`config.mk`:
```
export PLATFORM = asap7
export DESIGN_NAME = pmvx_lut_interp
export DESIGN_NICKNAME = d
export VERILOG_FILES = /design/src/rtl/pmvx_lut_pkg.sv /design/src/rtl/pmvx_lut_table.sv /design/src/rtl/pmvx_lut_interp.sv
export SDC_FILE = /design/constraint.sdc
export NUM_CORES = 1
export LEC_CHECK = 0
export ABC_CLOCK_PERIOD_IN_PS = 280
export BUFFER_PORTS_ARGS = -buffer_cell BUFx2_ASAP7_75t_R
export CAP_MARGIN = 40
export CORE_ASPECT_RATIO = 0.9
export CORE_MARGIN = 1.2
export CORE_UTILIZATION = 45
export CORNER = TC
export CTS_BUF_LIST = BUFx16f_ASAP7_75t_R
export DETAILED_ROUTE_END_ITERATION = 6
export PLACE_DENSITY = 0.74
export SLEW_MARGIN = 25
export SYNTH_ARGS = -nofsm -noshare
export SYNTH_HDL_FRONTEND = slang
export SYNTH_SLANG_ARGS = --single-unit
export TNS_END_PERCENT = 1
```
`constraint.sdc`:
```
# times in ps, capacitances in fF
create_clock -name clk -period 280 [get_ports clk]
set_clock_uncertainty 15 [all_clocks]
set_input_delay 0 -clock clk [delete_from_list [all_inputs] [get_ports clk]]
set_output_delay 0 -clock clk [all_outputs]
set_load 2 [all_outputs]
```
`src/rtl/pmvx_lut_pkg.sv`:
```
// pmvx_lut_pkg: shared defaults and helpers for the pmvx LUT interpolator.
//   Default index width, fraction width and output width.
//   round_const(frac_w): half-LSB constant added before the fraction shift
//   so the interpolated term is rounded to nearest.
package pmvx_lut_pkg;

  localparam int unsigned DefIdxW  = 5;
  localparam int unsigned DefFracW = 4;
  localparam int unsigned DefOw    = 15;

  function automatic int unsigned round_const(input int unsigned frac_w);
    return 32'd1 << (frac_w - 1);
  endfunction

endpackage

```
`src/rtl/pmvx_lut_table.sv`:
```
// pmvx_lut_table: register-array lookup table, one write port, two
// combinational read ports. All entries clear on asynchronous reset.
// Ports:
//   clk, rst_n             clock / async active-low reset
//   wr_en, wr_addr, wr_data write strobe, address and data
//   rd_addr_a, rd_data_a   read port A (combinational)
//   rd_addr_b, rd_data_b   read port B (combinational)
module pmvx_lut_table
  import pmvx_lut_pkg::*;
#(
  parameter int unsigned IDX_W = DefIdxW,
  parameter int unsigned OW    = DefOw
) (
  input  logic             clk,
  input  logic             rst_n,
  input  logic             wr_en,
  input  logic [IDX_W-1:0] wr_addr,
  input  logic [OW-1:0]    wr_data,
  input  logic [IDX_W-1:0] rd_addr_a,
  output logic [OW-1:0]    rd_data_a,
  input  logic [IDX_W-1:0] rd_addr_b,
  output logic [OW-1:0]    rd_data_b
);

  localparam int unsigned Depth = 2 ** IDX_W;

  logic [OW-1:0] mem_q [Depth];

  always_ff @(posedge clk or negedge rst_n) begin
    if (!rst_n) begin
      for (int k = 0; k < Depth; k++) begin
        mem_q[k] <= '0;
      end
    end else if (wr_en) begin
      mem_q[wr_addr] <= wr_data;
    end
  end

  assign rd_data_a = mem_q[rd_addr_a];
  assign rd_data_b = mem_q[rd_addr_b];

endmodule

```
`src/rtl/pmvx_lut_interp.sv`:
```
// pmvx_lut_interp: 3-stage pipelined table lookup with optional linear
// interpolation between neighbouring entries.
// Build option: define PMVX_LUT_INTERP_EN to interpolate; without it the
// output is the plain entry T[i] with identical latency and handshake.
// Ports:
//   clk, rst_n                 clock / async active-low reset
//   in_valid, in_ready, x      input stream; x = {index, fraction}
//   out_valid, out_ready, y    output stream; y is signed
//   wr_en, wr_addr, wr_data    table write port
module pmvx_lut_interp
  import pmvx_lut_pkg::*;
#(
  parameter int unsigned IDX_W  = DefIdxW,
  parameter int unsigned FRAC_W = DefFracW,
  parameter int unsigned OW     = DefOw
) (
  input  logic                    clk,
  input  logic                    rst_n,
  input  logic                    in_valid,
  output logic                    in_ready,
  input  logic [IDX_W+FRAC_W-1:0] x,
  output logic                    out_valid,
  input  logic                    out_ready,
  output logic signed [OW-1:0]    y,
  input  logic                    wr_en,
  input  logic [IDX_W-1:0]        wr_addr,
  input  logic signed [OW-1:0]    wr_data
);

  localparam int unsigned IW = IDX_W + FRAC_W;
  localparam int unsigned PW = OW + FRAC_W + 1;

  logic                    en;
  logic [IDX_W-1:0]        idx;
  logic [FRAC_W-1:0]       frac;
  logic [IDX_W-1:0]        rd_addr_b;
  logic [OW-1:0]           rd_data_a;
  logic [OW-1:0]           rd_data_b;
  logic                    v1_q, v2_q, v3_q;
  logic signed [OW-1:0]    a1_q, a2_q, y_q, y_d;

  // Whole pipeline advances together; only a held output blocks it.
  assign en       = !v3_q || out_ready;
  assign in_ready = en;
  assign idx      = x[IW-1:FRAC_W];
  assign frac     = x[FRAC_W-1:0];

  pmvx_lut_table #(
    .IDX_W (IDX_W),
    .OW    (OW)
  ) u_table (
    .clk       (clk),
    .rst_n     (rst_n),
    .wr_en     (wr_en),
    .wr_addr   (wr_addr),
    .wr_data   (wr_data),
    .rd_addr_a (idx),
    .rd_data_a (rd_data_a),
    .rd_addr_b (rd_addr_b),
    .rd_data_b (rd_data_b)
  );

  always_ff @(posedge clk or negedge rst_n) begin
    if (!rst_n) begin
      v1_q <= 1'b0;
      v2_q <= 1'b0;
      v3_q <= 1'b0;
    end else if (en) begin
      v1_q <= in_valid;
      v2_q <= v1_q;
      v3_q <= v2_q;
    end
  end

`ifdef PMVX_LUT_INTERP_EN
  logic signed [OW-1:0]  b1_q;
  logic [FRAC_W-1:0]     f1_q;
  logic signed [PW-1:0]  p2_q, p_d, p_rnd, p_sh;
  logic signed [OW:0]    diff;
  logic signed [FRAC_W:0] f_s;

  // Top entry has no right neighbour: clamp so b == a there.
  assign rd_addr_b = (&idx) ? idx : idx + 1'b1;

  always_comb begin
    diff  = (OW+1)'(b1_q) - (OW+1)'(a1_q);
    f_s   = $signed({1'b0, f1_q});
    // Operands widened first so the product is not truncated.
    p_d   = PW'(diff) * PW'(f_s);
    p_rnd = p2_q + PW'(round_const(FRAC_W));
    p_sh  = p_rnd >>> FRAC_W;
    // f < 2**FRAC_W keeps the rounded step within |b-a|, so no overflow.
    y_d   = a2_q + OW'(p_sh);
  end

  always_ff @(posedge clk or negedge rst_n) begin
    if (!rst_n) begin
      a1_q <= '0;
      b1_q <= '0;
      f1_q <= '0;
      a2_q <= '0;
      p2_q <= '0;
      y_q  <= '0;
    end else if (en) begin
      a1_q <= rd_data_a;
      b1_q <= rd_data_b;
      f1_q <= frac;
      a2_q <= a1_q;
      p2_q <= p_d;
      y_q  <= y_d;
    end
  end
`else
  logic unused_sig;

  assign rd_addr_b  = '0;
  assign unused_sig = ^{frac, rd_data_b};
  assign y_d        = a2_q;

  always_ff @(posedge clk or negedge rst_n) begin
    if (!rst_n) begin
      a1_q <= '0;
      a2_q <= '0;
      y_q  <= '0;
    end else if (en) begin
      a1_q <= rd_data_a;
      a2_q <= a1_q;
      y_q  <= y_d;
    end
  end
`endif

  assign out_valid = v3_q;
  assign y         = y_q;

endmodule

```
-- Word-level counts from Yosys, hierarchy flattened
Cells that the tools add are included.
- logic and storage cells: 52
- bits in registers: 528
- reduce and logical (&&, ||, !) cells: 3
- magnitude comparators: 3
- bitwise operators: 2
- muxes and demuxes: 6
- operators by type and width (operator ; count):
    480-bit bitwise mux ; 1
    15-bit binary-select mux with 5-bit select ; 1
    15-bit demux with 5-bit select ; 1
    15-bit two-way mux ; 3
    6-bit greater-or-equal comparator (second input constant) ; 2
    5-bit inverter with 6-bit output ; 2
    6-bit by 1-bit < comparator with 1-bit output (second input constant) ; 1
    1-bit logical AND ; 1
    1-bit logical NOT ; 1
    1-bit logical OR ; 1

-- Depth between registers and ports, before layout
Gate-level depths: netlist of the first run.
- depth in word-level cells: 6
- depth in mapped cells: 9

-- Hierarchy
Synthesis of the first run repeated with hierarchy kept, for this count alone.
- cell total of the unflattened synthesis: 3485
- area, all modules: 467.872 um2
- by module, submodules not included (module ; times used ; cells an instance ; seq. area each (um2) ; area an instance (um2)):
    pmvx_lut_table ; 1 ; 3292 ; 181.958 ; 436.219
    pmvx_lut_interp ; 1 ; 193 ; 18.196 ; 31.653

-- Worst setup path after synthesis of the first run
Ideal clock, no wire load.
- path kind: reg2reg
- start: reg v3_q, in the netlist out_valid
- end: reg y_q[10], in the netlist y[10]
- cell stages (with the launch flop): 6
- path buffers: 2
- setup slack: 48.2 ps
- clock period less this slack: 231.8 ps
- required time: 246.1 ps
- arrival: 197.9 ps
- cell sequence: DFFASRHQNx1 NOR2x1 INVx1 BUFx2 BUFx2 OA21x2
- cells in the longest elaborated chain, start to end: 2
- RTL lines (what ; line ; source):
    from (decl) ; pmvx_lut_interp.sv:39 ; logic v1_q, v2_q, v3_q;
    from (signal assigned) ; pmvx_lut_interp.sv:71 ; v3_q <= v2_q;
    1-bit logical NOT ; pmvx_lut_interp.sv:43 ; assign en = !v3_q || out_ready;
    1-bit logical OR ; pmvx_lut_interp.sv:43 ;
    net in_ready ; pmvx_lut_interp.sv:20 ; output logic in_ready,
    to (signal assigned) ; pmvx_lut_interp.sv:128 ; y_q <= y_d;
    to (decl) ; pmvx_lut_interp.sv:40 ; logic signed [OW-1:0] a1_q, a2_q, y_q, y_d;
The timed path passes the listed nets, and every way through them passes these cells.
A chain may end at the register's enable or synchronous reset.

-- Worst setup path in the final report of the first run
- start: reg v3_q, in the netlist out_valid
- end: reg a1_q[9]
- cells in the longest elaborated chain, start to end: 2
- RTL lines (what ; line ; source):
    1-bit logical NOT ; pmvx_lut_interp.sv:43 ;
    1-bit logical OR ; pmvx_lut_interp.sv:43 ;
    to (signal assigned) ; pmvx_lut_interp.sv:126 ; a1_q <= rd_data_a;
    to (decl) ; pmvx_lut_interp.sv:40 ;
Every way passes these cells.

==> results.md, run 1 <==
* Die width at 33.3 um
* # setup viols final at 0
* Vias in the first global route at 23000
* I/O Buffers at 46
* Diode count at 0
* Post-DR vias/cell at 7.70
* YS warnings at 1
* WL/cell at around 2.7 um
* Status: finished, final reports clean
* Clk buf depth at 3
* Layout cell share with drive strength beyond 1 at 19.7%
* Final Cycle Share at 96.4%
* Syn-to-layout area delta at 12.6%
* Worst hold path class: in2reg
* RSZ-0062 raised after global routing: false
* Seq/Total Area, Yosys at 51.7%
* Post-DP HPWL at 5.96 mm
* Finished Core Util at 51.3%
* R2r setup slk at just over 10 ps
* Detail Route Antenna Nets at 0
* CP Data Arrival Time at ~310 ps
* Htree depth at 1
* Crit Path Max Fanout at between 40 and 50
* FF-to-FF Start: out_valid
* P per Cell Area at 14900 nW/um2
* Mapped Cells at 2637
* Worst-path clk slew at ~17 ps
* Worst IR Drop VDD at 7.40 mV
* Row cnt at 102
* CP Launch Type: flop
* Hold_sp: out_ready
* All-Layer GR Usage at ~11%
* Synthesized cell area at slightly below 400 um2
* CTS sink cnt at 528
* Root Buffer: BUFx16f
* CTS Buf Count at 29
* Pleak at 278 nW
* Crit path required time at 324 ps
* Initial Util at 45.6%
* Hold Vio Cnt, Final at 0
* Post-route DRC violation count at 0
* Die Area at between 1000 and 1500 um2
* I/O pin count at 51
* DRT Wirelength at 9.44 mm
* Slew at the pin closest to its max-slew limit at between 150 and 200 ps
* Final Max Tran Viols at 0
* Largest net degree at the start of global routing at 77
* Clock period minus worst slack at 270 ps
* FF-to-FF path depth at 3
* Avg Cell Area, Syn at 0.147 um2
* TritonCTS clock tree: built
* WHS Endpoint: out_valid
* Power, Total at roughly 6.5 mW
* Die Height at between 30 and 40 um
* Final nets at around 3300
* Vias at 27000
* Crit Reg-Reg Endpoint: a1_q[9]
* Achievable Freq at 3710 MHz
* Gr ovfl total at 0
* Number of synthesized register bits at 528
* Critical Path End Type: flop
* Placer congestion estimate at between 0.5 and 0.6
* Min-Delay Path Depth at 7
* Clk Latency, worst-skew pair at between 80 and 90 ps
* Global-route wire length before repair at 14.0 mm
* Max transition margin at 48.6%
* Setup CP Type: reg2reg
* Drt pass-1 iters at 4
* Cell variety after synth at 24
* Drt initial violations at 867
* Max-Cap Viols at 0
* Core ar. at between 800 and 900 um2
critical path: stages (launching register included):
cell	delay (ps)
DFFASRHQNx1	70
NOR2x2	23
BUFx3	69
AO21x2	45
worst max-delay path by stage:
stage / to / start / slack, ps / depth (start not counted)
CTS: in_ready / out_valid / 0.5 / 4
finish: a1_q[9] / out_valid / 10 / 3
global placement: a1_q[3] / x[4] / -12 / 8
detailed placement: a1_q[3] / x[4] / -11 / 8
floorplan: y[10] / out_valid / 48 / 5
global route: a1_q[9] / out_valid / 6 / 3
metal layers:
metal  routed length (um)  global-route usage [%]
M2                   3230                    27.9
M3                   4390                    21.0
M4                   1670                    4.07
M5                    152                    1.19
M6                      8                       0
M7                      0                       0
stage by stage:
stage | instances | instance area (um2) | setup TNS [ps] | hold WS, ps | setup slack (ps)
2_1_floorplan | 3164 | 410 | 0 | -36.2 | 48.2
3_3_place_gp | 3355 | 417 | -69.4 | 2.43 | -12.2
3_5_place_dp | 3355 | 417 | -67.7 | 1.94 | -11.4
4_1_cts | 3508 | 436 | 0 | 0.534 | 0.472
5_1_grt | 3509 | 436 | 0 | 3.61 | 5.62
6_report | 3509 | 436 | 0 | 0.407 | 10.2
kinds of logic after synthesis:
| group | count (synthesis) | synth area share [%] |
|---|---|---|
| and+or+nand+nor | 1003 | 23.0 |
| other | 1 | 0.0113 |
| AOI/OAI and AO/OA | 707 | 18.2 |
| buffers and inverters | 398 | 7.01 |
| DFF | 528 | 51.7 |
area by class of cell:
cell class	count	area [um2]
Timing Repair inverter	1	0.0583
Clock inverter	25	1.85
Timing Repair Buffer	270	26.8
Clock buffer	29	9.30
Multi-Input combinational cell	1710	160
Tie cell	528	23.1
Tap cell	256	7.46
Inverter	162	7.28
Fill cell	4235	413
Sequential cell	528	200
where the power goes:
group	switching, mW	internal, mW
Clock	0.816	0.747
Combinational	0.772	0.910
Sequential	0.444	2.80
layout by cell type, fill, tap and decap left out, drive strengths merged:
| master | instances |
|---|---|
| OR4 | 60 |
| DFFASRHQN | 528 |
| NAND2 | 474 |
| TIEHI | 528 |
| OA211 | 120 |
| AND2 | 17 |
| AOI21 | 1 |
| NOR2 | 400 |
| AO33 | 60 |
| OR2 | 2 |
| AO21 | 421 |
| OR3 | 6 |
| AND4 | 6 |
| AND3 | 23 |
| AND5 | 15 |
| BUF | 299 |
| OA21 | 105 |
| INV | 188 |
registers in the layout, indices dropped and copies added, names as in the netlist:
signal	cells
u_table.mem_q	480
a1_q	15
a2_q	15
y	15
v1_q	1
out_valid	1
v2_q	1
synth_stat cells:
| master | number | area, um2 |
|---|---|---|
| DFFASRHQNx1 | 528 | 200 |
| NAND2x1 | 474 | 41.5 |
| AO21x1 | 406 | 35.5 |
| NOR2x1 | 400 | 35.0 |
| BUFx2 | 201 | 14.7 |
| INVx1 | 161 | 7.04 |
| OA211x2 | 120 | 14.0 |
| OA21x2 | 105 | 10.7 |
| AO33x2 | 60 | 8.75 |
| OR4x1 | 60 | 6.12 |
| AND3x1 | 23 | 2.01 |
| AND2x2 | 17 | 1.49 |
| BUFx3 | 16 | 1.40 |
| AND5x1 | 15 | 1.75 |
| AO21x2 | 15 | 1.53 |
| BUFx12f | 11 | 2.89 |
| AND4x1 | 6 | 0.612 |
| OR3x1 | 6 | 0.525 |
| BUFx4f | 4 | 0.467 |
| BUFx6f | 4 | 0.583 |
| OR2x2 | 2 | 0.175 |
| AOI21x1 | 1 | 0.117 |
| INVx6 | 1 | 0.117 |
| TIEHIx1 | 1 | 0.0437 |
what timing repair did:
item | in CTS | in global routing
endpoints found under the hold margin | 1031 | 0
pin swaps | 0 | 1
hold buffers | 98 | 0
setup buffers | 0 | 2
gates cloned | 1 | 0
endpoints found under the setup margin | 1 | 2
Power figures use the tool's default switching activity.
==> run 2, diff against run 1 <==
- CTS_BUF_LIST: BUFx16f_ASAP7_75t_R -> BUFx2_ASAP7_75t_R
==> run 2 against run 1 <==
Sequential share of layout area decreased by 0.59 points. The run now ends with setup timing unresolved. Critical endpoint is now u_table.mem_q[40]. Fmax decreased by 6.1%. Setup slack got worse by 17 ps. Design area increased by 1.3%. Critical path depth increased by 10. Non-clock buffer count increased by 79. Combinational power increased by 2%. Worst hold slack improved by 12 ps. Wire length increased by 1.8%. Via count increased by 3.0%.
==> results.md, run 2 (synthesized netlist as in run 1, its figures left out) <==
* Crit Reg-Reg Endpoint: a1_q[6]
* Worst IR Drop VDD at 5.04 mV (-32%)
* CTS Buf Count at 92 (+220%)
* Clk Latency, worst-skew pair at 127 ps (+41 ps)
* WL/cell at 2.61 um (-3.1%)
* CTS sink cnt at 528 (unchanged)
* Setup CP Type: in2reg
* Row cnt at 102 (unchanged)
* Detail Route Antenna Nets at 0 (unchanged)
* Syn-to-layout area delta at 14.1%
* Crit Path Max Fanout at 30 (-35%)
* RSZ-0062 raised after global routing: true
* Drt pass-1 iters at 6 (+2)
* Global-route wire length before repair at 14.3 mm (+2.2%)
* Status: finished, violations left
* Root Buffer: BUFx2
* Drt initial violations at 861 (-0.69%)
* Worst hold path class: in2reg
* P per Cell Area at 14100 nW/um2 (-5.1%)
* Clock period minus worst slack at 287 ps (+17.4 ps)
* # setup viols final at 2 (+2)
* Crit path required time at 377 ps (+53 ps)
* All-Layer GR Usage at 11.3% (+0.29 points)
* Vias at 27800 (+3.0%)
* CP Launch Type: input port
* Reg with most FFs: u_table.mem_q
* Initial Util at 45.6% (unchanged)
* Pleak at 278 nW (about the same)
* Hold_sp: wr_data[8]
* DRT Wirelength at 9.61 mm (+1.8%)
* Max transition margin at 46.6% (-2.0 points)
* Core ar. at 849 um2 (unchanged)
* Gr ovfl total at 0 (unchanged)
* Worst-path clk slew at 29 ps (+12 ps)
* I/O Buffers at 46 (unchanged)
* Min-Delay Path Depth at 6 (-1)
* Largest register FFs at 480 (unchanged)
* TritonCTS clock tree: built
* Post-route DRC violation count at 0 (unchanged)
* R2r setup slk at -0.3 ps (-11 ps)
* Finished Core Util at 52.0% (+0.67 points)
* Commonest cells after routing, fill and taps aside: DFFASRHQNx1, TIEHIx1, NAND2x1
* FF-to-FF Start: u_table.mem_q[336]
* Critical Path End Type: flop
* Slew at the pin closest to its max-slew limit at 171 ps (+6.33 ps)
* Die Height at 30.2 um (unchanged)
* Hold Vio Cnt, Final at 0 (unchanged)
* Htree depth at 3 (+2)
* I/O pin count at 51 (unchanged)
* WHS Endpoint: u_table.mem_q[143]
* CP Data Arrival Time at 384 ps (+70 ps)
* FF-to-FF path depth at 6 (+3)
* Final nets at 3406 (+4.4%)
* Failing checks: setup timing
* Diode count at 0 (unchanged)
* Achievable Freq at 3480 MHz (-6.1%)
* Largest net degree at the start of global routing at 77 (unchanged)
* Final worst-path setup slack at -7.23 ps (-17.4 ps)
* Max-Cap Viols at 0 (unchanged)
* Vias in the first global route at 24000 (+4.3%)
* Clk buf depth at 3 (unchanged)
* Die width at 33.3 um (unchanged)
* Placer congestion estimate at 0.591 (unchanged)
* Post-DP HPWL at 5.96 mm (unchanged)
* Layout cell share with drive strength beyond 1 at 24.0% (+4.3 points)
* Power, Total at 6.24 mW (-3.8%)
* Final Max Tran Viols at 0 (unchanged)
* Die Area at 1010 um2 (unchanged)
* Final Cycle Share at 103% (+6.2 points)
* Post-DR vias/cell at 7.56 (-1.9%)
## run 2: cell types whose count changed in the layout (fill, tap and decap cells not counted), moves of 2 or more
cell and delta:
BUFx16f -29, BUFx2 +203, INVx1 -7, INVx2 +12
INVx4 -2, INVx6 -2
## run 2: worst max-delay path, stage by stage
cell    delay (ps)
BUFx2           15
BUFx2           18
BUFx2           19
BUFx2           24
INVx1           16
AND3x1          51
AND4x1          38
BUFx2           21
BUFx6f          16
BUFx2           67
NOR2x1          27
AO21x1          27
BUFx2           20
## run 2: area by class of cell
| cell class | instances | area, um2 |
|---|---|---|
| clock buffers | 128 | 9.33 |
| clock inverters | 22 | 1.31 |
| fillers | 4307 | 408 |
| inverters | 162 | 7.29 |
| multi-input cells | 1710 | 160 |
| flip-flops and latches | 528 | 200 |
| well taps | 256 | 7.46 |
| tie cells | 528 | 23.1 |
| repair buffers | 349 | 33.0 |
| repair inverters | 1 | 0.0583 |
## run 2: worst max-delay path by stage
| stage | to | depth (start not counted) | start | slack [ps] |
|---|---|---|---|---|
| 3_3_place_gp | a1_q[3] | 8 | x[4] | -12 |
| 2_1_floorplan | y[10] | 5 | out_valid | 48 |
| 3_5_place_dp | a1_q[3] | 8 | x[4] | -11 |
| 5_1_grt | in_ready | 3 | out_valid | -7 |
| 4_1_cts | in_ready | 4 | out_valid | -9 |
| 6_report | u_table.mem_q[40] | 13 | wr_addr[1] | -7 |
## run 2: report_power, final
group	internal (mW)	switching [mW]
clock	0.469	0.827
combinational	0.934	0.781
sequential	2.78	0.444
total	4.19	2.05
## run 2: what timing repair did
item | in CTS | in global routing
hold endpoints to repair | 1056 | 35
cloned | 1 | 0
hold buffers | 168 | 6
endpoints found under the setup margin | 1 | 26
setup buffers | 3 | 0
pin swaps | 1 | 1
## run 2: layer usage
metal  GRT usage (%)  vias to the layer above  routed length, um
M1                 -                     9721                  -
M2              28.2                    15500               3230
M3              21.4                     2364               4470
M4              4.34                      213               1720
M5              1.69                        8                185
M6                 0                        0                  6
M7                 0                        -                  0
## run 2: metrics by stage
stage / instance area (um2) / setup TNS, ps / hold WS [ps] / setup slack, ps / cells
4_1_cts: 441 / -9.31 / 0.439 / -9.31 / 3677
3_5_place_dp: 417 / -67.7 / 1.94 / -11.4 / 3355
5_1_grt: 442 / -6.91 / 0.319 / -6.91 / 3684
3_3_place_gp: 417 / -69.4 / 2.43 / -12.2 / 3355
6_report: 442 / -7.56 / 12.6 / -7.23 / 3684
2_1_floorplan: 410 / 0 / -36.2 / 48.2 / 3164
==> run 3, diff against run 2 <==
- SKIP_LAST_GASP: default -> 1
==> run 3 against run 2 <==
The run still ends with setup timing unresolved. Global-route usage unchanged. Core utilization about the same. Critical path depth unchanged. Sequential power about the same. Clock power about the same. Register-to-register slack worse by 7 ps. Via count down 0.14%. Power about the same. Die area unchanged. Non-clock buffer count unchanged. First-iteration DRC count unchanged. Critical endpoint unchanged. Fmax down 0.81%.
==> results.md, run 3 (synthesized netlist as in run 1, its figures left out) <==
* Diode count at 0 (unchanged)
* Root Buffer: BUFx2
* TNS Setup at -90.3 ps (-82.8 ps)
* RSZ-0062 raised after global routing: true
* Post-DR vias/cell at 7.55 (-0.14%)
* I/O pin count at 51 (unchanged)
* Pleak at 278 nW (about the same)
* Drt pass-1 iters at 6 (unchanged)
* Worst IR Drop VDD at 5.05 mV (+0.33%)
* WL/cell at 2.60 um (-0.18%)
* CP Buf/Inv Count at 9 (unchanged)
* Worst hold path class: in2reg
* Final Cycle Share at 103% (+0.84 points)
* Largest register FFs at 480 (unchanged)
* Max stage delay on crit path at 67 ps (about the same)
* Net Sw Frac at 32.9% (about the same)
* Max transition margin at 45.5% (-1.1 points)
* Global-route wire length before repair at 14.3 mm (unchanged)
* Finished Core Util at 52.0% (about the same)
* Status: finished, violations left
* Syn-to-layout area delta at 14.0% (about the same)
* Commonest cells after routing, fill and taps aside: DFFASRHQNx1, TIEHIx1, NAND2x1
* CTS Buf Count at 92 (unchanged)
* Placer congestion estimate at 0.591 (unchanged)
* Hold Vio Cnt, Final at 0 (unchanged)
* Vias in the first global route at 24000 (-0.025%)
* Crit-path cells: BUFx2 > BUFx2 > BUFx2 > BUFx2 > INVx1 > AND3x1 > AND4x1 > BUFx2 > BUFx6f > BUFx2 > NOR2x1 > AO21x1 > BUFx2
* Placed cell areas at 417 um2 (unchanged)
* Final nets at 3406 (unchanged)
* Crit Path Max Fanout at 30 (unchanged)
* Crit path required time at 377 ps (about the same)
* Slowest stage cell, crit path: BUFx2
* P per Cell Area at 14100 nW/um2 (about the same)
* Vias at 27800 (-0.14%)
* Cell area after layout at 441 um2 (about the same)
* Fill cells at 4308 (+0.023%)
* CTS sink cnt at 528 (unchanged)
* Setup CP Type: in2reg
* CP dominant cell by count: BUFx2
* Worst-path clk slew at 28 ps (about the same)
* Die Area at 1010 um2 (unchanged)
* CP delay by family, top: buffers and inverters
* Clock period minus worst slack at 290 ps (+2.34 ps)
* Max-Cap Viols at 0 (unchanged)
* Clk Latency, worst-skew pair at 127 ps (about the same)
* # setup viols final at 21 (+19)
* Drt initial violations at 861 (unchanged)
* TritonCTS clock tree: built
* CP Data Arrival Time at 387 ps (+3 ps)
* Largest net degree at the start of global routing at 77 (unchanged)
* Core ar. at 849 um2 (unchanged)
* Post-DP HPWL at 5.96 mm (unchanged)
* Clock Power Share at 20.8% (about the same)
* All-Layer GR Usage at 11.3% (unchanged)
* Net switching power figure at 2.05 mW (unchanged)
* Die width at 33.3 um (unchanged)
* CP Launch Type: input port
* Finished Layout Cells at 3684 (unchanged)
* Critical Path End Type: flop
* Final worst-path setup slack at -9.57 ps (-2.34 ps)
* Logic pwr share at 27.5% (about the same)
* Reg with most FFs: u_table.mem_q
* Slew at the pin closest to its max-slew limit at 174 ps (+3.54 ps)
* Gr ovfl total at 0 (unchanged)
* Failing checks: setup timing
* Layout cell share with drive strength beyond 1 at 24.0% (unchanged)
* Post-placement cell count at 3355 (unchanged)
* Htree depth at 3 (unchanged)
* Row cnt at 102 (unchanged)
* DRT Wirelength at 9.59 mm (-0.18%)
* Post-route DRC violation count at 0 (unchanged)
* Initial Util at 45.6% (unchanged)
* Cell-internal power at 4.19 mW (about the same)
* Sequential power share at 51.7% (about the same)
* Die Height at 30.2 um (unchanged)
* Clk buf depth at 3 (unchanged)
* Final Max Tran Viols at 0 (unchanged)
* Detail Route Antenna Nets at 0 (unchanged)
* I/O Buffers at 46 (unchanged)
* Achievable Freq at 3450 MHz (-0.81%)
## run 3: cell types whose count changed in the layout (fill, tap and decap cells not counted)
cell,delta
BUFx5,-1
BUFx4,+1
## run 3: worst min-delay path: stages
cell and delay, ps:
BUFx2 15, BUFx2 18, BUFx2 18, BUFx2 17
BUFx2 55, AO21x1 40
## run 3: final cells by class
cell class,count,area (um2),share of cell area [%]
Multi-Input combinational cell,1710,160,36.2
Clock inverter,22,1.31,0.297
Tie cell,528,23.1,5.23
Timing Repair inverter,1,0.0583,0.0132
Tap cell,256,7.46,1.69
Inverter,162,7.29,1.65
Clock buffer,128,9.33,2.11
Sequential cell,528,200,45.3
Timing Repair Buffer,349,33.0,7.47
## run 3: routing by layer
layer	GRT usage (%)	vias up	wire length (um)
M1	-	9721	-
M2	28.2	15500	3210
M3	21.4	2372	4460
M4	4.34	218	1720
M5	1.69	12	184
M6	0	0	18
M7	0	-	0
## run 3: worst paths after layout
| path | from | endpoint | slack, ps | cells after the start |
|---|---|---|---|---|
| max in group asynchronous | rst_n | u_table.mem_q[86] | 106 | 12 |
| setup / recovery | wr_addr[1] | u_table.mem_q[40] | -10 | 13 |
| setup reg to reg | out_valid | a2_q[11] | -8 | 5 |
| hold reg to reg | v1_q | v2_q | 42 | 1 |
| hold / removal | wr_data[8] | u_table.mem_q[143] | 12 | 6 |
| min in group asynchronous | rst_n | u_table.mem_q[93] | 21 | 10 |
## run 3: timing repair
action                                 4_1_cts  5_1_grt
pin swaps                                    1        1
setup endpoints to repair                    1       31
gates cloned                                 1        0
hold buffers                               168        6
setup buffers                                3        0
endpoints found under the hold margin     1056       35
## run 3: power by group through the flow
stage	registers, mW	clock network, mW	logic, mW
after detailed placement	3.28	0	1.63
final	3.23	1.30	1.71
after global routing	3.26	1.38	1.80
after CTS	3.22	1.29	1.70
after global placement	3.28	0	1.60
after floorplan	3.23	0	1.39
## run 3: per-stage QoR
| step | power, mW | setup slack, ps | hold slack (ps) |
|---|---|---|---|
| after CTS | 6.22 | -9.31 | 0.439 |
| after floorplan | 4.62 | 48.2 | -36.2 |
| after detailed placement | 4.91 | -11.4 | 1.94 |
| after global routing | 6.44 | -9.67 | 0.319 |
| final | 6.24 | -9.57 | 12.4 |
| after global placement | 4.88 | -12.2 | 2.43 |
